This design was run with modified .lib files in place of the original ASAP7 PDK's. Gate delays, capacitances and power were changed (see the excerpt below), so these are not the results of the original ASAP7. The PDK's .lef, .gds and wire RC files are unchanged.

`src/rtl/laundry_pkg.sv`:
```
// Shared types and constants for the laundry request scheduler: FSM states, the laundry-room floor,
// and default floor/timer widths used by the arbiter and the leg engine.
package laundry_pkg;

  typedef enum logic [2:0] {
    StIdle,
    StPickup,
    StToLaundry,
    StWash,
    StDeliver,
    StDone
  } state_e;

  localparam int unsigned LAUNDRY_FLOOR = 0;
  localparam int unsigned DEF_FLOOR_W   = 3;
  localparam int unsigned DEF_CNT_W     = 6;

endpackage

```
`src/rtl/laundry_rr_arbiter.sv`:
```
// Combinational round-robin search: first pending bit strictly after the pointer, wrapping.
// The pointer register itself lives in the parent.
module laundry_rr_arbiter #(
  parameter int unsigned NumFloors = 4,
  parameter int unsigned IdxW      = 2
) (
  input  logic [NumFloors-1:0] pending_i,
  input  logic [IdxW-1:0]      rr_ptr_i,
  output logic                 grant_valid_o,
  output logic [IdxW-1:0]      grant_idx_o
);

  always_comb begin
    grant_valid_o = 1'b0;
    grant_idx_o   = '0;
    // Offset NumFloors wraps back onto the pointer itself, so it is tried last.
    for (int unsigned off = 1; off <= NumFloors; off++) begin
      int unsigned idx;
      idx = (32'(rr_ptr_i) + off) % NumFloors;
      if (!grant_valid_o && pending_i[IdxW'(idx)]) begin
        grant_valid_o = 1'b1;
        grant_idx_o   = IdxW'(idx);
      end
    end
  end

endmodule

```
`src/rtl/laundry_request_scheduler.sv`:
```
// Round-robin laundry job scheduler: latches floor requests, grants one fairly, then runs a
// fetch / travel / wash / deliver job with one shared step-and-wash timer.
module laundry_request_scheduler
  import laundry_pkg::*;
#(
  parameter int unsigned NUM_FLOORS = 4,
  parameter int unsigned FLOOR_W    = DEF_FLOOR_W,
  parameter int unsigned TRAVEL_CYC = 10,
  parameter int unsigned WASH_CYC   = 50,
  parameter int unsigned CNT_W      = DEF_CNT_W
) (
  input  logic                  clk_i,
  input  logic                  reset_ni,
  input  logic                  start_i,
  input  logic [NUM_FLOORS-1:0] req_laundry_i,
  output logic [NUM_FLOORS-1:0] pending_o,
  output logic                  busy_o,
  output logic [FLOOR_W-1:0]    served_floor_o,
  output logic [FLOOR_W-1:0]    at_floor_o,
  output logic                  wash_active_o,
  output logic                  wash_done_o
);

  localparam int unsigned IdxW = (NUM_FLOORS > 1) ? $clog2(NUM_FLOORS) : 1;

  state_e                state_q;
  logic [NUM_FLOORS-1:0] pending_q, pending_d;
  logic [IdxW-1:0]       rr_ptr_q;
  logic [FLOOR_W-1:0]    served_floor_q;
  logic [FLOOR_W-1:0]    at_floor_q;
  logic [CNT_W-1:0]      timer_q;

  logic                  grant_valid;
  logic [IdxW-1:0]       grant_idx;
  logic                  grant_fire;
  logic [NUM_FLOORS-1:0] grant_mask;

  logic [FLOOR_W-1:0]    leg_target;
  logic [FLOOR_W-1:0]    step_floor;
  state_e                leg_next;
  logic                  travel_tc;
  logic                  wash_tc;

  laundry_rr_arbiter #(
    .NumFloors(NUM_FLOORS),
    .IdxW     (IdxW)
  ) u_arbiter (
    .pending_i    (pending_q),
    .rr_ptr_i     (rr_ptr_q),
    .grant_valid_o(grant_valid),
    .grant_idx_o  (grant_idx)
  );

  assign grant_fire = (state_q == StIdle) && start_i && grant_valid;
  assign grant_mask = {{(NUM_FLOORS-1){1'b0}}, grant_fire} << grant_idx;
  // A request landing on the bit being granted re-queues it.
  assign pending_d  = (pending_q & ~grant_mask) | req_laundry_i;

  always_comb begin
    leg_target = served_floor_q;
    leg_next   = StIdle;
    unique case (state_q)
      StPickup:    leg_next = StToLaundry;
      StToLaundry: begin
        leg_target = FLOOR_W'(LAUNDRY_FLOOR);
        leg_next   = StWash;
      end
      StDeliver:   leg_next = StDone;
      default:     leg_next = StIdle;
    endcase
  end

  assign step_floor = (at_floor_q < leg_target) ? at_floor_q + FLOOR_W'(1)
                                                : at_floor_q - FLOOR_W'(1);
  assign travel_tc  = (timer_q == CNT_W'(TRAVEL_CYC - 1));
  assign wash_tc    = (timer_q == CNT_W'(WASH_CYC - 1));

  always_ff @(posedge clk_i) begin
    if (!reset_ni) begin
      state_q        <= StIdle;
      pending_q      <= '0;
      rr_ptr_q       <= IdxW'(NUM_FLOORS - 1);
      served_floor_q <= '0;
      at_floor_q     <= '0;
      timer_q        <= '0;
    end else begin
      pending_q <= pending_d;
      unique case (state_q)
        StIdle: begin
          if (grant_fire) begin
            state_q        <= StPickup;
            served_floor_q <= FLOOR_W'(grant_idx) + FLOOR_W'(1);
            rr_ptr_q       <= grant_idx;
            timer_q        <= '0;
          end
        end
        StPickup, StToLaundry, StDeliver: begin
          if (at_floor_q == leg_target) begin
            state_q <= leg_next;
            timer_q <= '0;
          end else if (travel_tc) begin
            at_floor_q <= step_floor;
            timer_q    <= '0;
            if (step_floor == leg_target) state_q <= leg_next;
          end else begin
            timer_q <= timer_q + CNT_W'(1);
          end
        end
        StWash: begin
          if (wash_tc) begin
            state_q <= StDeliver;
            timer_q <= '0;
          end else begin
            timer_q <= timer_q + CNT_W'(1);
          end
        end
        StDone: begin
          state_q        <= StIdle;
          served_floor_q <= '0;
          timer_q        <= '0;
        end
        default: state_q <= StIdle;
      endcase
    end
  end

  assign pending_o      = pending_q;
  assign busy_o         = (state_q != StIdle);
  assign served_floor_o = served_floor_q;
  assign at_floor_o     = at_floor_q;
  assign wash_active_o  = (state_q == StWash);
  assign wash_done_o    = (state_q == StDone);

endmodule

```
`config.mk`:
```
export PLATFORM = asap7
export DESIGN_NAME = laundry_request_scheduler
export DESIGN_NICKNAME = d
export VERILOG_FILES = /design/src/rtl/laundry_pkg.sv /design/src/rtl/laundry_rr_arbiter.sv /design/src/rtl/laundry_request_scheduler.sv
export SDC_FILE = /design/constraint.sdc
export NUM_CORES = 1
export LEC_CHECK = 0
export BC_NLDM_LIB_FILES = /design/modified/asap7sc7p5t_AO_RVT_FF_nldm_211120.lib /design/modified/asap7sc7p5t_INVBUF_RVT_FF_nldm_220122.lib /design/modified/asap7sc7p5t_OA_RVT_FF_nldm_211120.lib /design/modified/asap7sc7p5t_SIMPLE_RVT_FF_nldm_211120.lib /design/modified/asap7sc7p5t_SEQ_RVT_FF_nldm_220123.lib
export BUFFER_PORTS_ARGS = -buffer_cell BUFx4_ASAP7_75t_R
export CAP_MARGIN = 30
export CORE_ASPECT_RATIO = 2
export CORE_MARGIN = 2
export CORE_UTILIZATION = 45
export CORNER = BC
export CTS_CLUSTER_DIAMETER = 10
export DETAILED_ROUTE_END_ITERATION = 7
export PLACE_DENSITY = 0.68
export SETUP_SLACK_MARGIN = 5.0
export SYNTH_ARGS = -nofsm -noshare
export SYNTH_HDL_FRONTEND = slang
export SYNTH_SLANG_ARGS = --single-unit
```
`constraint.sdc`:
```
# times in ps, capacitances in fF
create_clock -name clk_i -period 433 [get_ports clk_i]
set_input_delay 21.65 -clock clk_i [delete_from_list [all_inputs] [get_ports clk_i]]
set_output_delay 21.65 -clock clk_i [all_outputs]
set_load 5 [all_outputs]
```
`asap7_excerpts/config.mk`:
```
# Some lines of asap7/config.mk
# The design's config.mk overrides what is set with ?=.
export DONT_USE_CELLS          = *x1p*_ASAP7* *xp*_ASAP7*
export DONT_USE_CELLS          += SDF* ICG*
export PLACE_DENSITY ?= 0.60
export MIN_ROUTING_LAYER       ?= M2
export MIN_CLK_ROUTING_LAYER   ?= M4
export MAX_ROUTING_LAYER       ?= M7
```
`asap7_excerpts/tech.lef`:
```
# Some lines of asap7/lef/asap7_tech_1x_201209.lef
LAYER M2
  TYPE ROUTING ;
  DIRECTION HORIZONTAL ;
  WIDTH 0.018 ;
  PITCH 0.045 0.036 ;
END M2
LAYER M3
  TYPE ROUTING ;
  DIRECTION VERTICAL ;
  PITCH 0.036 ;
  WIDTH 0.018 ;
END M3
LAYER M4
  TYPE ROUTING ;
  DIRECTION HORIZONTAL ;
  PITCH 0.048 ;
  WIDTH 0.024 ;
END M4
LAYER M5
  TYPE ROUTING ;
  DIRECTION VERTICAL ;
  PITCH 0.048 ;
  WIDTH 0.024 ;
END M5
LAYER M6
  TYPE ROUTING ;
  DIRECTION HORIZONTAL ;
  PITCH 0.064 ;
  WIDTH 0.032 ;
END M6
LAYER M7
  TYPE ROUTING ;
  DIRECTION VERTICAL ;
  PITCH 0.064 ;
  WIDTH 0.032 ;
  TYPE ROUTING ;
  DIRECTION VERTICAL ;
END M7
# Some lines of asap7/lef/asap7sc7p5t_28_R_1x_220121a.lef
SITE asap7sc7p5t
  CLASS CORE ;
  SIZE 0.054 BY 0.270 ;
END asap7sc7p5t
```
`asap7_excerpts/setRC.tcl`:
```
# Some lines of asap7/setRC.tcl
# kohm/um and fF/um, for estimates until the routed wires are extracted.
set_layer_rc -layer M2 -resistance 4.62311E-02 -capacitance 1.84542E-01
set_layer_rc -layer M3 -resistance 3.63251E-02 -capacitance 1.53955E-01
set_layer_rc -layer M4 -resistance 2.03083E-02 -capacitance 1.89434E-01
set_layer_rc -layer M5 -resistance 1.93005E-02 -capacitance 1.71593E-01
set_layer_rc -layer M6 -resistance 1.18619E-02 -capacitance 1.76146E-01
set_layer_rc -layer M7 -resistance 1.25311E-02 -capacitance 1.47030E-01
set_wire_rc -signal -resistance 3.23151E-02 -capacitance 1.73323E-01
set_wire_rc -clock -resistance 5.13971E-02 -capacitance 1.44549E-01
```
`asap7_excerpts/modified/cells.lib`:
```
/* modified .lib: these are not the original PDK's values */
/* Excerpt of the modified library that the flow read. It holds, for a selection of cell families,
   the type with the most instances after synthesis of the first run. Some cells of the worst setup
   path after layout of the first run are included. Some of that path's arcs have their delay table,
   with only the index points near the path's slews and loads. Of an arc's conditions, only those
   that set its delay on the path are kept. The other tables are samples, cut to their first index
   points. Units and nominal conditions, the same in each file, are given once. Everything else is
   left out. */
/* /design/modified/asap7sc7p5t_AO_RVT_FF_nldm_211120.lib (modified) */
library (asap7sc7p5t_AO_RVT_FF_nldm_211120) {
  delay_model : table_lookup;
  capacitive_load_unit (1,ff);
  leakage_power_unit : "1pW";
  time_unit : "1ps";
  voltage_unit : "1V";
  input_threshold_pct_fall : 50;
  input_threshold_pct_rise : 50;
  nom_voltage : 0.77;
  output_threshold_pct_fall : 50;
  output_threshold_pct_rise : 50;
  slew_lower_threshold_pct_fall : 10;
  slew_lower_threshold_pct_rise : 10;
  slew_upper_threshold_pct_fall : 90;
  slew_upper_threshold_pct_rise : 90;
  lu_table_template (delay_template_7x7_x1) {
    variable_1 : input_net_transition;
    variable_2 : total_output_net_capacitance;
  }
  power_lut_template (power_template_7x7_x1) {
    variable_1 : input_transition_time;
    variable_2 : total_output_net_capacitance;
  }
  cell (AO21x1_ASAP7_75t_R) {
    area : 0.08748;
    leakage_power () {
      value : 54.9501;
    }
    pin (Y) {
      direction : output;
      function : "(A1 * A2) + (B)";
      internal_power () {
        related_pin : "B";
        when : "(!A1 * !A2)";
        rise_power (power_template_7x7_x1) {
          index_1 ("5, 10, 20");
          index_2 ("0.72, 1.44");
          values ( \
            "0.144493, 0.151291", \
            "0.137555, 0.143149", \
            "0.133493, 0.138563" \
          );
        }
      }
    }
    pin (A1) {
      direction : input;
      capacitance : 0.620008;
    }
    pin (A2) {
      direction : input;
      capacitance : 0.634173;
    }
    pin (B) {
      direction : input;
      capacitance : 0.634463;
    }
  }
  cell (AO21x2_ASAP7_75t_R) {
    area : 0.10206;
    pin (Y) {
      direction : output;
      function : "(A1 * A2) + (B)";
      timing () {
        related_pin : "B";
        timing_sense : positive_unate;
        timing_type : combinational;
        when : "(!A1 * !A2)";
        cell_rise (delay_template_7x7_x1) {
          index_1 ("20, 40");
          index_2 ("1.44, 2.88");
          values ( \
            "19.8429, 22.5457", \
            "24.2122, 26.9607" \
          );
        }
      }
    }
    pin (A1) {
      direction : input;
      capacitance : 0.619635;
    }
    pin (A2) {
      direction : input;
      capacitance : 0.635558;
    }
    pin (B) {
      direction : input;
      capacitance : 0.635811;
    }
  }
}
/* /design/modified/asap7sc7p5t_INVBUF_RVT_FF_nldm_220122.lib (modified) */
library (asap7sc7p5t_INVBUF_RVT_FF_nldm_211120) {
  lu_table_template (delay_template_7x7_x1) {
    variable_1 : input_net_transition;
    variable_2 : total_output_net_capacitance;
  }
  cell (BUFx2_ASAP7_75t_R) {
    area : 0.0729;
    leakage_power () {
      value : 78.2807;
    }
    pin (Y) {
      direction : output;
      function : "A";
      timing () {
        related_pin : "A";
        timing_sense : positive_unate;
        timing_type : combinational;
        cell_rise (delay_template_7x7_x1) {
          index_1 ("5, 10");
          index_2 ("1.44, 2.88");
          values ( \
            "15.0146, 17.7206", \
            "16.8187, 19.5178" \
          );
        }
      }
    }
    pin (A) {
      direction : input;
      capacitance : 0.467404;
    }
  }
  cell (INVx1_ASAP7_75t_R) {
    area : 0.04374;
    leakage_power () {
      value : 24.4622;
    }
    pin (Y) {
      direction : output;
      function : "!A";
    }
    pin (A) {
      direction : input;
      capacitance : 0.546973;
    }
  }
  cell (INVx2_ASAP7_75t_R) {
    area : 0.05832;
    pin (Y) {
      direction : output;
      function : "!A";
      timing () {
        related_pin : "A";
        timing_sense : negative_unate;
        timing_type : combinational;
        cell_fall (delay_template_7x7_x1) {
          index_1 ("40, 80");
          index_2 ("2.88, 5.76, 11.52");
          values ( \
            "12.6278, 18.3764, 26.9845", \
            "15.9492, 23.5895, 35.3561" \
          );
        }
      }
    }
    pin (A) {
      direction : input;
      capacitance : 1.05636;
    }
  }
}
/* /design/modified/asap7sc7p5t_OA_RVT_FF_nldm_211120.lib (modified) */
library (asap7sc7p5t_OA_RVT_FF_nldm_211120) {
  lu_table_template (delay_template_7x7_x1) {
    variable_1 : input_net_transition;
    variable_2 : total_output_net_capacitance;
  }
  cell (OA21x2_ASAP7_75t_R) {
    area : 0.10206;
    leakage_power () {
      value : 55.6447;
    }
    pin (Y) {
      direction : output;
      function : "(A1 * B) + (A2 * B)";
    }
    pin (A1) {
      direction : input;
      capacitance : 0.562705;
    }
    pin (A2) {
      direction : input;
      capacitance : 0.590126;
    }
    pin (B) {
      direction : input;
      capacitance : 0.579052;
    }
  }
  cell (OAI21x1_ASAP7_75t_R) {
    area : 0.11664;
    pin (Y) {
      direction : output;
      function : "(!A1 * !A2) + (!B)";
      timing () {
        related_pin : "B";
        timing_sense : negative_unate;
        timing_type : combinational;
        when : "(!A1 * A2)";
        cell_fall (delay_template_7x7_x1) {
          index_1 ("5, 10, 20");
          index_2 ("0.72, 1.44, 2.88, 5.76");
          values ( \
            "6.99238, 8.66324, 11.8714, 18.2223", \
            "8.48468, 10.2103, 13.4045, 19.7987", \
            "10.5402, 12.7954, 16.6044, 23.094" \
          );
        }
      }
    }
    pin (A1) {
      direction : input;
      capacitance : 1.12768;
    }
    pin (A2) {
      direction : input;
      capacitance : 0.981817;
    }
    pin (B) {
      direction : input;
      capacitance : 1.25479;
    }
  }
}
/* /design/modified/asap7sc7p5t_SIMPLE_RVT_FF_nldm_211120.lib (modified) */
library (asap7sc7p5t_SIMPLE_RVT_FF_nldm_250407) {
  lu_table_template (delay_template_7x7) {
    variable_1 : input_net_transition;
    variable_2 : total_output_net_capacitance;
  }
  power_lut_template (power_template_7x7) {
    variable_1 : input_transition_time;
    variable_2 : total_output_net_capacitance;
  }
  cell (AND2x4_ASAP7_75t_R) {
    area : 0.1458;
    pin (Y) {
      direction : output;
      function : "(A * B)";
      timing () {
        related_pin : "A";
        timing_sense : positive_unate;
        timing_type : combinational;
        cell_rise (delay_template_7x7) {
          index_1 ("10, 20");
          index_2 ("2.88, 5.76, 11.52");
          values ( \
            "23.4574, 27.3308, 34.0185", \
            "26.0949, 29.9911, 36.7269" \
          );
        }
      }
    }
    pin (A) {
      direction : input;
      capacitance : 0.823652;
    }
    pin (B) {
      direction : input;
      capacitance : 0.793729;
    }
  }
  cell (AND3x1_ASAP7_75t_R) {
    area : 0.08748;
    cell_leakage_power : 46.4273;
    leakage_power () {
      value : 46.4273;
    }
    pin (Y) {
      direction : output;
      function : "(A * B * C)";
    }
    pin (A) {
      direction : input;
      capacitance : 0.476925;
    }
    pin (B) {
      direction : input;
      capacitance : 0.447086;
    }
    pin (C) {
      direction : input;
      capacitance : 0.471154;
    }
  }
  cell (FAx1_ASAP7_75t_R) {
    area : 0.20412;
    cell_leakage_power : 77.0779;
    leakage_power () {
      value : 77.0779;
    }
    pin (CON) {
      direction : output;
      function : "(!A * !B) + (!A * !CI) + (!B * !CI)";
      timing () {
        related_pin : "CI";
        timing_sense : negative_unate;
        timing_type : combinational;
        when : "(!A * B)";
        cell_rise (delay_template_7x7) {
          index_1 ("10, 20");
          index_2 ("0.72, 1.44, 2.88");
          values ( \
            "23.5423, 29.7159, 41.7643", \
            "28.4114, 34.5573, 46.6182" \
          );
        }
      }
    }
    pin (SN) {
      direction : output;
      function : "(A * B * !CI) + (A * !B * CI) + (!A * B * CI) + (!A * !B * !CI)";
    }
    pin (A) {
      direction : input;
      capacitance : 1.49159;
    }
    pin (B) {
      direction : input;
      capacitance : 1.63665;
    }
    pin (CI) {
      direction : input;
      capacitance : 1.20544;
    }
  }
  cell (NAND2x1_ASAP7_75t_R) {
    area : 0.08748;
    cell_leakage_power : 37.9719;
    leakage_power () {
      value : 37.9719;
    }
    pin (Y) {
      direction : output;
      function : "(!A) + (!B)";
      timing () {
        related_pin : "A";
        timing_sense : negative_unate;
        timing_type : combinational;
        cell_rise (delay_template_7x7) {
          index_1 ("5, 10, 20");
          index_2 ("1.44, 2.88");
          values ( \
            "16.6848, 23.3403", \
            "19.508, 26.2088", \
            "25.1214, 32.0864" \
          );
        }
      }
    }
    pin (A) {
      direction : input;
      capacitance : 0.863184;
    }
    pin (B) {
      direction : input;
      capacitance : 0.86444;
    }
  }
  cell (NOR2x1_ASAP7_75t_R) {
    area : 0.08748;
    cell_leakage_power : 35.7809;
    leakage_power () {
      value : 35.7809;
    }
    pin (Y) {
      direction : output;
      function : "(!A * !B)";
      timing () {
        related_pin : "A";
        timing_sense : negative_unate;
        timing_type : combinational;
        cell_rise (delay_template_7x7) {
          index_1 ("5, 10");
          index_2 ("0.72, 1.44");
          values ( \
            "7.07036, 9.03887", \
            "8.34035, 10.3717" \
          );
        }
      }
    }
    pin (A) {
      direction : input;
      capacitance : 1.19838;
    }
    pin (B) {
      direction : input;
      capacitance : 1.21461;
    }
  }
  cell (OR3x1_ASAP7_75t_R) {
    area : 0.08748;
    cell_leakage_power : 41.4998;
    leakage_power () {
      value : 41.4998;
    }
    pin (Y) {
      direction : output;
      function : "(A) + (B) + (C)";
      timing () {
        related_pin : "A";
        timing_sense : positive_unate;
        timing_type : combinational;
        cell_rise (delay_template_7x7) {
          index_1 ("5, 10");
          index_2 ("0.72, 1.44");
          values ( \
            "16.0767, 19.4264", \
            "18.3414, 21.6954" \
          );
        }
      }
    }
    pin (A) {
      direction : input;
      capacitance : 0.601399;
    }
    pin (B) {
      direction : input;
      capacitance : 0.564132;
    }
    pin (C) {
      direction : input;
      capacitance : 0.594567;
    }
  }
  cell (XNOR2x2_ASAP7_75t_R) {
    area : 0.16038;
    cell_leakage_power : 126.579;
    leakage_power () {
      value : 126.579;
    }
    pin (Y) {
      direction : output;
      function : "(A * B) + (!A * !B)";
      internal_power () {
        related_pin : "B";
        rise_power (power_template_7x7) {
          index_1 ("5, 10, 20");
          index_2 ("1.44, 2.88, 5.76");
          values ( \
            "2.47283, 2.51186, 2.54498", \
            "2.44921, 2.4859, 2.52104", \
            "2.43489, 2.47231, 2.50778" \
          );
        }
      }
    }
    pin (A) {
      direction : input;
      capacitance : 1.17964;
    }
    pin (B) {
      direction : input;
      capacitance : 1.10563;
    }
  }
  cell (XOR2x2_ASAP7_75t_R) {
    area : 0.16038;
    pin (Y) {
      direction : output;
      function : "(A * !B) + (!A * B)";
      timing () {
        related_pin : "B";
        timing_sense : non_unate;
        timing_type : combinational;
        cell_rise (delay_template_7x7) {
          index_1 ("40, 80, 160");
          index_2 ("1.44, 2.88");
          values ( \
            "57.0391, 61.5835", \
            "68.2726, 72.823", \
            "84.8821, 89.4412" \
          );
        }
      }
    }
    pin (A) {
      direction : input;
      capacitance : 1.08545;
    }
    pin (B) {
      direction : input;
      capacitance : 1.1791;
    }
  }
}
/* /design/modified/asap7sc7p5t_SEQ_RVT_FF_nldm_220123.lib (modified) */
library (asap7sc7p5t_SEQ_RVT_FF_nldm_220123) {
  lu_table_template (delay_template_7x7) {
    variable_1 : input_net_transition;
    variable_2 : total_output_net_capacitance;
  }
  power_lut_template (passive_power_template_7x1) {
    variable_1 : input_transition_time;
  }
  cell (DFFHQNx1_ASAP7_75t_R) {
    area : 0.2916;
    leakage_power () {
      value : 73.842;
    }
    pin (QN) {
      direction : output;
      function : "IQN";
      timing () {
        related_pin : "CLK";
        timing_sense : non_unate;
        timing_type : rising_edge;
        cell_rise (delay_template_7x7) {
          index_1 ("20, 40");
          index_2 ("2.88, 5.76, 11.52");
          values ( \
            "68.6059, 82.0095, 105.466", \
            "74.0596, 87.4616, 110.918" \
          );
        }
      }
    }
    pin (CLK) {
      direction : input;
      capacitance : 0.438488;
      internal_power () {
        when : "(!D * !QN)";
        fall_power (passive_power_template_7x1) {
          index_1 ("5, 10, 20");
          values ( \
            "1.1241, 1.11503, 1.10696" \
          );
        }
      }
    }
    pin (D) {
      direction : input;
      capacitance : 0.521934;
    }
    ff (IQN,IQNN) {
      clocked_on : "CLK";
      next_state : "!D";
    }
  }
}
```
The following results are with the modified .lib, not the original.
-- Word-level counts from Yosys, hierarchy flattened
Cells that the tools add are included.
W data, S select, Z words.
- word-level logic and storage cells: 87
- output and inout bits: 13
- register bits: 21
- bits of input ports: 7
- $add $sub $neg: 8
- muxes and demuxes: 32
- eq/ne operators: 13
- order comparisons: 5
- bitwise operators: 4
- shift operators: 1
- reduce and logical (&&, ||, !) cells: 18
- operators by type and width (operator ; count):
    $mux W3 ; 8
    $mux W6 ; 4
    $pmux W6 S4 ; 1
    $pmux W3 S3 ; 2
    $lt A2 B3 Y1 const B ; 4
    $bmux W1 S2 ; 4
    $mux W1 ; 8
    $mux W2 ; 4
    $add A6 B1 Y6 const B ; 1
    $eq A3 B2 Y1 const B ; 2
    $eq A3 B3 Y1 ; 2
    $eq A3 B3 Y1 const B ; 2
    $eq A6 B4 Y1 const B ; 1
    $eq A6 B6 Y1 const B ; 1
    $ne A3 B3 Y1 const B ; 2
    $pmux W3 S2 ; 1
    $reduce_and A2 Y1 ; 3
    $logic_and A1 B1 Y1 ; 5
    $add A2 B1 Y2 const B ; 2
    $add A2 B2 Y2 const B ; 2
    $and A4 B4 Y4 ; 1
    $not A4 Y4 ; 1
    $or A4 B4 Y4 ; 1
    $reduce_and A4 Y1 ; 1
    other kinds (16) ; 18

-- Longest topological paths before layout
Gate-level depths: netlist of the first run.
- depth after elaboration: 18
- gate-level depth with buffers: 11
- mapped depth without buffers: 10

-- Modules after synthesis
Synthesis of the first run repeated with hierarchy kept, for this count alone.
- cells, all modules: 186
- area total of the unflattened synthesis: 21.520 µm²
- modules (own cells, without submodules) (module ; times used ; cells each ; area each (µm²) ; sequential area each (µm²)):
    laundry_request_scheduler ; 1 ; 170 ; 20.135 ; 6.124
    laundry_rr_arbiter ; 1 ; 16 ; 1.385 ; 0.000

-- Worst setup path before layout of the first run
Ideal clock, no wire load.
- path kind: reg-to-reg
- start point: register at_floor_q[0] (netlist: at_floor_o[0])
- end point: register state_q[0]
- library setup time: 22.3 ps
- data required time: 410.7 ps
- stages on the path, launching flop included: 11
- buffers on the path: 0
- period minus slack after synthesis: 440.6 ps
- arrival time: 418.3 ps
- setup slack: -7.6 ps
- cell sequence: DFFHQNx1 INVx1 AO211x2 AO221x1 OAI21x1 FAx1 XOR2x2 AND2x2 AO31x2 AND5x1 AO21x2
- word-level cells in the longest chain between the ends: 5
- elaborated cells between the ends (all ways): 11
- classes of those cells: add/sub (2); order compare (1); eq/ne (4); mux (3); reduce/logical (1)
- ends and longest elaborated chain (element ; RTL line ; source):
    start: declaration ; laundry_request_scheduler.sv:30 ; logic [FLOOR_W-1:0] at_floor_q;
    start signal: assignment ; laundry_request_scheduler.sv:102 ; at_floor_q <= step_floor;
    $sub A3 B1 Y3, or another cell as far along ; laundry_request_scheduler.sv:74 ; : at_floor_q - FLOOR_W'(1);
    $mux W3 (*) ; laundry_request_scheduler.sv:73 ; assign step_floor = (at_floor_q < leg_target) ? at_floor_q + FLOOR_W'(1)
    via step_floor[1] ; laundry_request_scheduler.sv:39 ; logic [FLOOR_W-1:0] step_floor;
    $eq A3 B3 Y1 (*) ; laundry_request_scheduler.sv:104 ; if (step_floor == leg_target) state_q <= leg_next;
    $ne A3 B3 Y1 (no source line) (*) ; - ;
    $reduce_and A4 Y1 (no source line) (*) ; - ;
    end signal: assignment ; laundry_request_scheduler.sv:80 ; state_q <= StIdle;
    end signal: assignment ; laundry_request_scheduler.sv:104 ;
    end signal: assignment ; laundry_request_scheduler.sv:111 ; state_q <= StDeliver;
    end: declaration ; laundry_request_scheduler.sv:26 ; state_e state_q;
The timed path passes the listed nets; every way through them passes the cells marked *.
A chain may end at the register's enable or synchronous reset.

-- Worst setup path after layout of the first run
- start point: register served_floor_q[1] (netlist: served_floor_o[1])
- end point: register state_q[1]
- word-level cells in the longest chain between the ends: 6
- elaborated cells between the ends (all ways): 10
- classes of those cells: order compare (1); eq/ne (4); mux (4); reduce/logical (1)
- ends and longest elaborated chain (element ; RTL line ; source):
    start: declaration ; laundry_request_scheduler.sv:29 ; logic [FLOOR_W-1:0] served_floor_q;
    start signal: assignment ; laundry_request_scheduler.sv:92 ; served_floor_q <= FLOOR_W'(grant_idx) + FLOOR_W'(1);
    $mux W3 ; laundry_request_scheduler.sv:62 ; unique case (state_q)
    $lt A3 B3 Y1 ; laundry_request_scheduler.sv:73 ;
    $mux W3 ; laundry_request_scheduler.sv:73 ;
    via step_floor[1] ; laundry_request_scheduler.sv:39 ;
    $eq A3 B3 Y1 ; laundry_request_scheduler.sv:104 ;
    $ne A3 B3 Y1 (no source line) ; - ;
    $reduce_and A4 Y1 (no source line) ; - ;
The timed path passes the listed nets, and every way through them passes these cells.

-- The excerpt's cells in the synthesized netlist of the first run
- cells by type (cell ; count ; area of all instances (µm²)):
    INVx1 ; 25 ; 1.094
    DFFHQNx1 ; 21 ; 6.124
    AO21x1 ; 13 ; 1.137
    AND3x1 ; 11 ; 0.962
    XNOR2x2 ; 9 ; 1.443
    OA21x2 ; 8 ; 0.816
    NAND2x1 ; 8 ; 0.700
    OAI21x1 ; 5 ; 0.583
    OR3x1 ; 5 ; 0.437
    NOR2x1 ; 4 ; 0.350
    BUFx2 ; 4 ; 0.292
    XOR2x2 ; 3 ; 0.481
    AO21x2 ; 2 ; 0.204
    FAx1 ; 1 ; 0.204
    INVx2 ; 1 ; 0.058
    types not in the excerpt (26) ; 55 ; 7.144
    all cells ; 175 ; 22.030

-- Slew, load and delay along the final worst setup path of the first run
With extracted wires. A load is pins plus wire; the timer also models wire resistance, so a delay can differ from the table's value at that load.
- path kind: reg-to-reg
- launch clock arrival: 39.5 ps
- arc by arc (cell ; pins ; edge in and out ; input wire delay (ps) ; input transition (ps) ; fanout ; load capacitance (fF) ; arc delay (ps)):
    DFFHQNx1 ; CLK to QN ; rise to rise ; 0.0 ; 28.3 ; 3 ; 3.21 ; 72.3
    INVx2 ; A to Y ; rise to fall ; 0.2 ; 41.3 ; 5 ; 3.73 ; 14.3
    NAND2x1 ; A to Y ; fall to rise ; 0.2 ; 18.9 ; 2 ; 1.92 ; 26.8
    AO221x1 ; B2 to Y ; rise to rise ; 0.2 ; 36.1 ; 1 ; 1.35 ; 29.5
    OAI21x1 ; B to Y ; rise to fall ; 0.1 ; 16.9 ; 2 ; 2.34 ; 14.2
    FAx1 ; CI to CON ; fall to rise ; 0.1 ; 19.4 ; 3 ; 1.95 ; 38.5
    FAx1 ; CON to SN ; rise to fall ; 0.0 ; 59.9 ; 2 ; 2.03 ; 36.6
    XOR2x2 ; B to Y ; fall to rise ; 0.2 ; 70.0 ; 1 ; 0.98 ; 64.0
    AND2x4 ; A to Y ; rise to rise ; 0.1 ; 15.0 ; 1 ; 1.28 ; 22.6
    AO31x2 ; A3 to Y ; rise to rise ; 0.1 ; 9.5 ; 4 ; 2.69 ; 23.2
    AND5x1 ; B to Y ; rise to rise ; 0.2 ; 16.6 ; 1 ; 0.85 ; 45.3
    AO21x2 ; B to Y ; rise to rise ; 0.1 ; 20.7 ; 1 ; 0.64 ; 18.5
- arrival time: 446.9 ps
- data required time: 462.6 ps
- setup slack: 15.7 ps

The following results are with the modified .lib, not the original.
==> results of run 1 <==
==> registers in the layout (all words and copies together), names as in the netlist <==
| name | cells |
|---|---|
| at_floor_o | 3 |
| pending_o | 4 |
| rr_ptr_q | 2 |
| served_floor_o | 3 |
| state_q | 3 |
| timer_q | 6 |
==> layer usage <==
layer	vias to the layer above	routed length [µm]	part of all wire, %	track usage [%]
M7	-	0	0	0
M6	0	0	0	0
M5	0	12	2.9	1.344
M4	16	23	5.6	1.432
M3	64	200	48	7.890
M2	858	176	43	9.639
M1	661	-	-	-
==> cell usage in the layout (no fill, tap or decap), types with 7 or more instances in the layout <==
cell / n
BUFx3: 10
BUFx2: 7
OA21x2: 8
DFFHQNx1: 20
AND2x2: 8
BUFx4: 19
INVx1: 23
AO21x1: 13
XNOR2x2: 9
NAND2x1: 8
AOI21x1: 7
AND3x1: 11
==> layout make-up <==
cell class,count,share of cell area [%]
inverter,28,5.102
clock buffer,4,1.665
sequential,21,22.61
multi-input combinational,119,51.45
tap,72,7.734
timing repair buffer,33,11.44
==> what timing repair did <==
action | 4_1_cts | 5_1_grt
setup endpoints to repair | 2 | 2
pin swaps | 0 | 1
gates resized for setup | 1 | 0
setup buffers | 1 | 1
hold buffers | 4 | 0
hold endpoints to repair | 4 | 0
==> through the flow <==
stage          setup WS, ps  util (%)  std cells  total power, mW  instance area, µm²
6_report              15.70     57.47        277           0.4221               27.15
2_1_floorplan         2.676         -        175           0.3291               22.16
3_5_place_dp          1.869     55.49        267           0.3590               26.21
4_1_cts               7.885     57.28        276           0.4240               27.06
3_3_place_gp          12.28     55.49        267           0.3586               26.21
5_1_grt               5.876     57.47        277           0.4333               27.15
==> critical path, delay by kind of cell (launching register included) <==
family	cells	cell delay, ps
XOR/XNOR	1	64
flip-flops	1	72
buffers and inverters	1	14
AO/OA/AOI/OAI	4	85
adder cells (fa/ha/maj)	1	75
AND/OR/NAND/NOR	3	95
==> cell families (layout without fill, tap and decap cells) <==
logic type	count (synthesis)	after routing	share of synthesized area, %
AOI/OAI and AO/OA	54	54	31.24
and+or+nand+nor	51	51	21.44
buffers and inverters	35	65	9.067
DFF	21	21	27.80
xor gates and xnor gates	13	13	9.530
adders and majority gates	1	1	0.9265
==> power by group through the flow <==
stage	logic (mW)	registers (mW)	clock network (mW)
floorplan	0.183	0.147	0
global placement	0.209	0.150	0
detailed placement	0.209	0.150	0
CTS	0.211	0.145	0.0677
global route	0.218	0.146	0.0696
finish	0.210	0.145	0.0669
==> how the worst min path moves through the flow <==
stage | startpoint | end | slack [ps] | cells after the start
finish | reset_ni | timer_q[0] | 7 | 2
global route | reset_ni | rr_ptr_q[0] | 5 | 2
CTS | reset_ni | rr_ptr_q[0] | 4 | 2
detailed placement | req_laundry_i[2] | pending_o[2] | 44 | 2
global placement | req_laundry_i[2] | pending_o[2] | 44 | 2
floorplan | req_laundry_i[0] | pending_o[0] | 24 | 1
==> impl_metrics.yaml, run 1 <==
yosys:
  yosysWarnings: 1
  synth_fp_nets: 183
  synth.cell_area_um2: 22.03
  netlist_top_cells_count: "25 x INVx1, 21 x DFFHQNx1, 13 x AO21x1, 11 x AND3x1"
  ys_seq_elements: 21
  yosysSeqAreaShare_pct: 27.80
  avgSynthCellArea_um2: 0.1259
  yosys-top-cells-area: "DFFHQNx1 28%, XNOR2x2 6.6%, AO31x2 5.3%"
  async_flop_share_pct: 0
  synth_most_common_cell: "INVx1"
  synth-main-ff-cell: "DFFHQNx1"
  synth_top_area_share_pct: 27.80
  synth_largest_area_cell: "DFFHQNx1"
  syn_inst: 175
  ys_types: 41
grt:
  grt_usage_pct: 4.166
  grt_max_degree: 23
  grt_first_pass_wirelength_um: 687
  grt_pass1_vias: 1484
  grt.overflow.total: 0
setup_path:
  reg2regPathDepth: 10
  cp.required_ps: 463
  r2r_end: "state_q[1]"
  worstPathMaxFanout: 5
  start_kind: "flop"
  slowest_stage: "FAx1"
  arrival_ps: 447
  endpoint_kind: "flop"
  path_cells: "INVx2 > NAND2x1 > AO221x1 > OAI21x1 > FAx1 > XOR2x2 > AND2x4 > AO31x2 > AND5x1 > AO21x2"
  critPathLaunch: "served_floor_o[1]"
  regToRegStartpoint: "served_floor_o[1]"
  rrSetupSlack_ps: 16
  critPathMaxStageDelay_ps: 75
  path_class: "reg -> reg"
  cp-endpoint: "state_q[1]"
cells_and_area:
  multi_input_comb_area_um2: 13.97
  drive_above_1_share_pct: 45.85
  area_growth_pct: 23.23
  regArea_um2: 6.138
  antenna_cells: 0
  fin_nets: 214
  num-fill-cells: 271
power_and_ir_drop:
  p_int_uw: 313.5
  clockPowerShare_pct: 15.9
  p_sw_uw: 108.6
  ir_drop_v: 0.007829
  power_density_mw_per_mm2: 15550
  p_comb_share_pct: 49.8
  pwr-share-seq_pct: 34.3
  p_leak_nw: 11.84
  p_sw_share_pct: 25.72
drt:
  drt-vias-per-instance: 5.773
  drtIter0Drc: 91
  wire_per_inst_um: 1.491
  drt-total-wl_um: 413
  drtAntennaViolNets: 0
  via_count: 1599
  drc: 0
  first_pass_iters: 2
timing:
  fin_crit_ps: 417.3
  tns_ps: 0
  fin_skew_ps: 3.048
  worst_pin_slew_ps: 74.31
  rsz0062_at_grt: "false"
  relSlewSlack_pct: 76.78
  max_clock_freq_mhz: 2396
  finalCritPeriodShare_pct: 96.37
  finalHoldViolCount: 0
  whs_ps: 7.369
  setup_viol: 0
  slew_violations: 0
clock_network:
  cts_tree: "built"
  clockBufferDepth: 2
  root_buffer: "BUFx2"
  clock_latency_ps: 40
  cts_max_level: 1
  clkSlewWorstSetupHoldPaths_ps: 28
  cts_buffers: 3
  cts_sinks: 21
floorplan:
  ios: 20
  num_rows: 36
  core_area_um2: 47.24
  die_h_um: 13.89
  start_util_pct: 46.64
  dieArea_um2: 124.3
  die_w_um: 8.947
job:
  cap_violations: 0
outcome:
  status: "complete, no violations"
placed_design:
  gp_congestion: 0.5065
  dp_hpwl_um: 332.3
  io_buffers: 19
hold_path:
  worstHoldPathType: "in -> reg"
(Power assumes the default switching activity.)
==> run 2: changes to the inputs <==
Settings changed: CORE_MARGIN 2 to 1, RECOVER_POWER set to 25.
The following results are with the modified .lib, not the original.
==> impl_metrics.yaml, run 2 (same netlist as run 1, synthesis figures left out) <==
clock_network:
  clock_latency_ps: 40
  clockBufferDepth: 2
  cts_buffers: 3
  cts_max_level: 1
  cts_tree: "built"
  clkSlewWorstSetupHoldPaths_ps: 29
  cts_sinks: 21
  root_buffer: "BUFx2"
cells_and_area:
  layout_common_cells: "24 x INVx1, 21 x DFFHQNx1, 19 x BUFx4"
  area_growth_pct: 23.56
  antenna_cells: 0
  final_common_cell: "INVx1"
  regMostFlops: "timer_q"
  instances_no_fill: 280
  fin_util_pct: 56.99
  final_area_um2: 27.22
  largest_reg_flops: 6
  fin_nets: 217
  drive_above_1_share_pct: 45.67
drt:
  first_pass_iters: 3
  drtAntennaViolNets: 0
  wl_m2_um: 137
  drt-total-wl_um: 454
  via_count: 1618
  m4_length_um: 18
  drt-vias-per-instance: 5.779
  drtIter0Drc: 44
  drc: 0
  wl_m3_um: 289
  wire_per_inst_um: 1.621
floorplan:
  num_rows: 36
  ios: 20
  dieArea_um2: 82.63
  core_area_um2: 47.76
  die_w_um: 6.947
  die_h_um: 11.89
  start_util_pct: 46.12
placed_design:
  dp_hpwl_um: 370.5
  dp_cells: 267
  pre_cts_ws_ps: -2.551
  gp_congestion: 0.5520
  io_buffers: 19
  postPlaceCellArea_um2: 26.21
setup_path:
  r2r_end: "state_q[0]"
  path_class: "reg -> reg"
  start_kind: "flop"
  endpoint_kind: "flop"
  cp.required_ps: 464
  rrSetupSlack_ps: 9
  worstPathMaxFanout: 4
  regToRegStartpoint: "at_floor_o[1]"
  reg2regPathDepth: 10
  arrival_ps: 454
grt:
  grt_max_degree: 23
  grt_usage_pct: 6.967
  grt_pass1_vias: 1698
  grt_first_pass_wirelength_um: 744
  grt.overflow.total: 0
timing:
  worst_slack_ps: 9.332
  setup_viol: 0
  whs_ps: 6.367
  relSlewSlack_pct: 75.91
  fin_skew_ps: 2.729
  slew_violations: 0
  finalCritPeriodShare_pct: 97.84
  tns_ps: 0
  max_clock_freq_mhz: 2360
  finalHoldViolCount: 0
  rsz0062_at_grt: "true"
  fin_crit_ps: 423.7
  worst_pin_slew_ps: 77.10
job:
  cap_violations: 0
power_and_ir_drop:
  p_leak_nw: 11.90
  fin_total_pwr_uw: 410.2
  ir_drop_v: 0.004518
  power_density_mw_per_mm2: 15070
outcome:
  status: "complete, no violations"
hold_path:
  worstHoldPathType: "in -> reg"
  min_from: "reset_ni"
  min_path_cells: 2
  holdPathEnd: "rr_ptr_q[0]"
run 2: cell types whose count changed in the layout (fill, tap and decap cells not counted):
cell	before	now
BUFx3	10	13
BUFx12	1	0
BUFx2	7	8
DFFHQNx1	20	21
DFFHQNx2	1	0
INVx1	23	24
INVx2	2	1
run 2: power by group:
group	switching (mW)	internal [mW]
clock	0.0213	0.0230
sequential	0.0107	0.135
combinational	0.0809	0.140
run 2: per-layer routing:
metal	up-vias	share of wire [%]	global-route usage (%)
M1	667	-	-
M2	884	30	10.47
M3	57	64	19.25
M4	10	4.0	1.341
M5	0	2.0	1.666
M6	0	0	0
M7	-	0	0
run 2: what timing repair did:
item	in CTS	in global routing
endpoints found under the hold margin	4	0
setup buffers	0	5
endpoints found under the setup margin	2	2
pin swaps	1	1
hold buffers	4	0
resized for setup	1	0
run 2: cell type report:
class / count / area (µm²)
flip-flops and latches: 21 / 6.124
fillers: 275 / 20.54
clock buffers: 4 / 0.2916
multi-input cells: 119 / 13.97
repair buffers: 36 / 3.368
well taps: 72 / 2.100
inverters: 28 / 1.371
run 2: worst max-delay path: stages (launching register included):
cell and delay [ps]:
DFFHQNx1 79, INVx4 13, AO211x2 28, AO221x1 27, OAI21x1 13, FAx1 84
XOR2x2 62, AND2x4 22, AO31x2 23, AND5x1 45, AO21x2 18
run 2: worst max-delay path by stage:
stage | startpoint | end | slack, ps | cells after the start
2_1_floorplan | at_floor_o[1] | state_q[0] | 3 | 11
3_5_place_dp | at_floor_o[1] | state_q[0] | -3 | 10
5_1_grt | at_floor_o[1] | state_q[0] | 2 | 10
3_3_place_gp | at_floor_o[1] | state_q[1] | 10 | 10
4_1_cts | at_floor_o[1] | state_q[0] | 5 | 10
6_report | at_floor_o[1] | state_q[0] | 9 | 10
==> run 3: changes to the inputs <==
Settings changed: CELL_PAD_IN_SITES_DETAIL_PLACEMENT set to 1, CELL_PAD_IN_SITES_GLOBAL_PLACEMENT set to 1, CORE_UTILIZATION 45 to 41, PLACE_DENSITY 0.68 to unset, PLACE_DENSITY_LB_ADDON set to 0.1.
The following results are with the modified .lib, not the original.
==> impl_metrics.yaml, run 3 (same netlist as run 1, synthesis figures left out) <==
clock_network:
  root_buffer: "BUFx2"
  cts_sinks: 21
  clockBufferDepth: 2
  cts_max_level: 1
  cts_tree: "built"
  clkSlewWorstSetupHoldPaths_ps: 31
  cts_buffers: 3
  clock_latency_ps: 40
setup_path:
  path_cells: "INVx4 > AO211x2 > AO221x1 > OAI21x1 > FAx1 > XOR2x2 > AND2x4 > AO31x2 > AND5x1 > AO21x2"
  r2r_end: "state_q[1]"
  reg2regPathDepth: 10
  path_class: "reg -> reg"
  regToRegStartpoint: "at_floor_o[1]"
  crit_family: "compound AO/OA/AOI/OAI gates"
  rrSetupSlack_ps: 24
  worstPathMaxFanout: 4
  critPathLaunch: "at_floor_o[1]"
  cp-endpoint: "state_q[1]"
  cp.depth: 10
  path_buf_inv: 1
  cp.required_ps: 464
  slowest_stage: "DFFHQNx1"
  start_kind: "flop"
  critPathMaxStageDelay_ps: 76
  endpoint_kind: "flop"
  arrival_ps: 440
timing:
  max_clock_freq_mhz: 2447
  worst_slack_ps: 24.31
  relSlewSlack_pct: 78.80
  setup_viol: 0
  slew_violations: 0
  fin_skew_ps: 3.758
  tns_ps: 0
  worst_pin_slew_ps: 67.83
  finalHoldViolCount: 0
  fin_crit_ps: 408.7
  rsz0062_at_grt: "false"
  finalCritPeriodShare_pct: 94.39
cells_and_area:
  drive_above_1_share_pct: 44.61
  area_growth_pct: 23.23
  multi_input_comb_area_um2: 13.97
  num-fill-cells: 385
  antenna_cells: 0
  fin_util_pct: 51.58
  instances_no_fill: 280
  regMostFlops: "timer_q"
  layout_common_cells: "24 x INVx1, 21 x DFFHQNx1, 19 x BUFx4"
  fin_nets: 213
  largest_reg_flops: 6
  regArea_um2: 6.124
  final_common_cell: "INVx1"
floorplan:
  dieArea_um2: 88.83
  start_util_pct: 41.86
  die_h_um: 12.37
  core_area_um2: 52.63
  num_rows: 38
  ios: 20
  die_w_um: 7.183
placed_design:
  dp_cells: 271
  gp_congestion: 0.5232
  pre_cts_ws_ps: 6.630
  dp_hpwl_um: 357.4
  io_buffers: 19
power_and_ir_drop:
  p_leak_nw: 11.66
  fin_total_pwr_uw: 424.5
  ir_drop_v: 0.006320
  power_density_mw_per_mm2: 15640
drt:
  via_count: 1590
  drtAntennaViolNets: 0
  drt-vias-per-instance: 5.679
  wl_m2_um: 171
  drt-total-wl_um: 452
  drc: 0
  wire_per_inst_um: 1.614
  m4_length_um: 21
  drtIter0Drc: 10
  highest_layer: "M5"
  first_pass_iters: 2
  wl_m3_um: 251
grt:
  grt.overflow.total: 0
  grt_max_degree: 23
  grt_first_pass_wirelength_um: 752
  grt_pass1_vias: 1627
  grt_usage_pct: 6.542
job:
  cap_violations: 0
outcome:
  status: "complete, no violations"
hold_path:
  worstHoldPathType: "in -> reg"
==> run 3: changes by cell type in the layout (fill, tap and decap cells not counted), sizes merged <==
cell / change
BUF: -4
==> run 3: worst reg2reg max path, delay by kind of cell (launching register included) <==
kind	cells	stage delay [ps]
adders and majority gates	1	73
xor gates and xnor gates	1	60
buffers and inverters	1	13
DFF	1	76
and+or+nand+nor	2	67
AOI/OAI and AO/OA	5	112
==> run 3: repair_timing <==
| item | in CTS | in global routing |
|---|---|---|
| hold endpoints to repair | 4 | 0 |
| hold buffers | 4 | 0 |
| resized for setup | 0 | 1 |
| setup buffers | 0 | 1 |
| setup endpoints to repair | 0 | 2 |
==> run 3: cell type report <==
type / count / area share (%)
Clock buffer: 4 / 1.665
Sequential cell: 21 / 22.56
Tap cell: 76 / 8.163
Timing Repair Buffer: 32 / 11.12
Multi-Input combinational cell: 119 / 51.45
Inverter: 28 / 5.048
==> run 3: routing by layer <==
metal  vias up  global-route usage (%)
M7           -                       0
M1         659                       -
M4           8                   1.952
M3          43                   15.01
M6           0                       0
M5           0                   1.386
M2         880                   12.97
==> run 3: report_power, final <==
part | total (mW) | switching [mW] | internal, mW
sequential | 0.145 | 0.0104 | 0.135
clock | 0.0678 | 0.0212 | 0.0466
combinational | 0.212 | 0.0795 | 0.132
total | 0.425 | 0.111 | 0.313
==> run 3: through the flow <==
step | hold WS, ps | cell area, µm²
after global placement | 44.19 | 26.33
after detailed placement | 44.27 | 26.33
after CTS | 4.967 | 27.08
after floorplan | 24.28 | 22.16
final | 5.334 | 27.15
after global routing | 5.671 | 27.15
==> run 3: worst min path at each step <==
stage                     slack (ps)  depth (start not counted)      endpoint              from
final                              5                          2   rr_ptr_q[0]          reset_ni
after global routing               6                          2   rr_ptr_q[0]          reset_ni
after CTS                          5                          2   rr_ptr_q[0]          reset_ni
after detailed placement          44                          2  pending_o[0]  req_laundry_i[0]
after global placement            44                          2  pending_o[0]  req_laundry_i[0]
after floorplan                   24                          1  pending_o[0]  req_laundry_i[0]
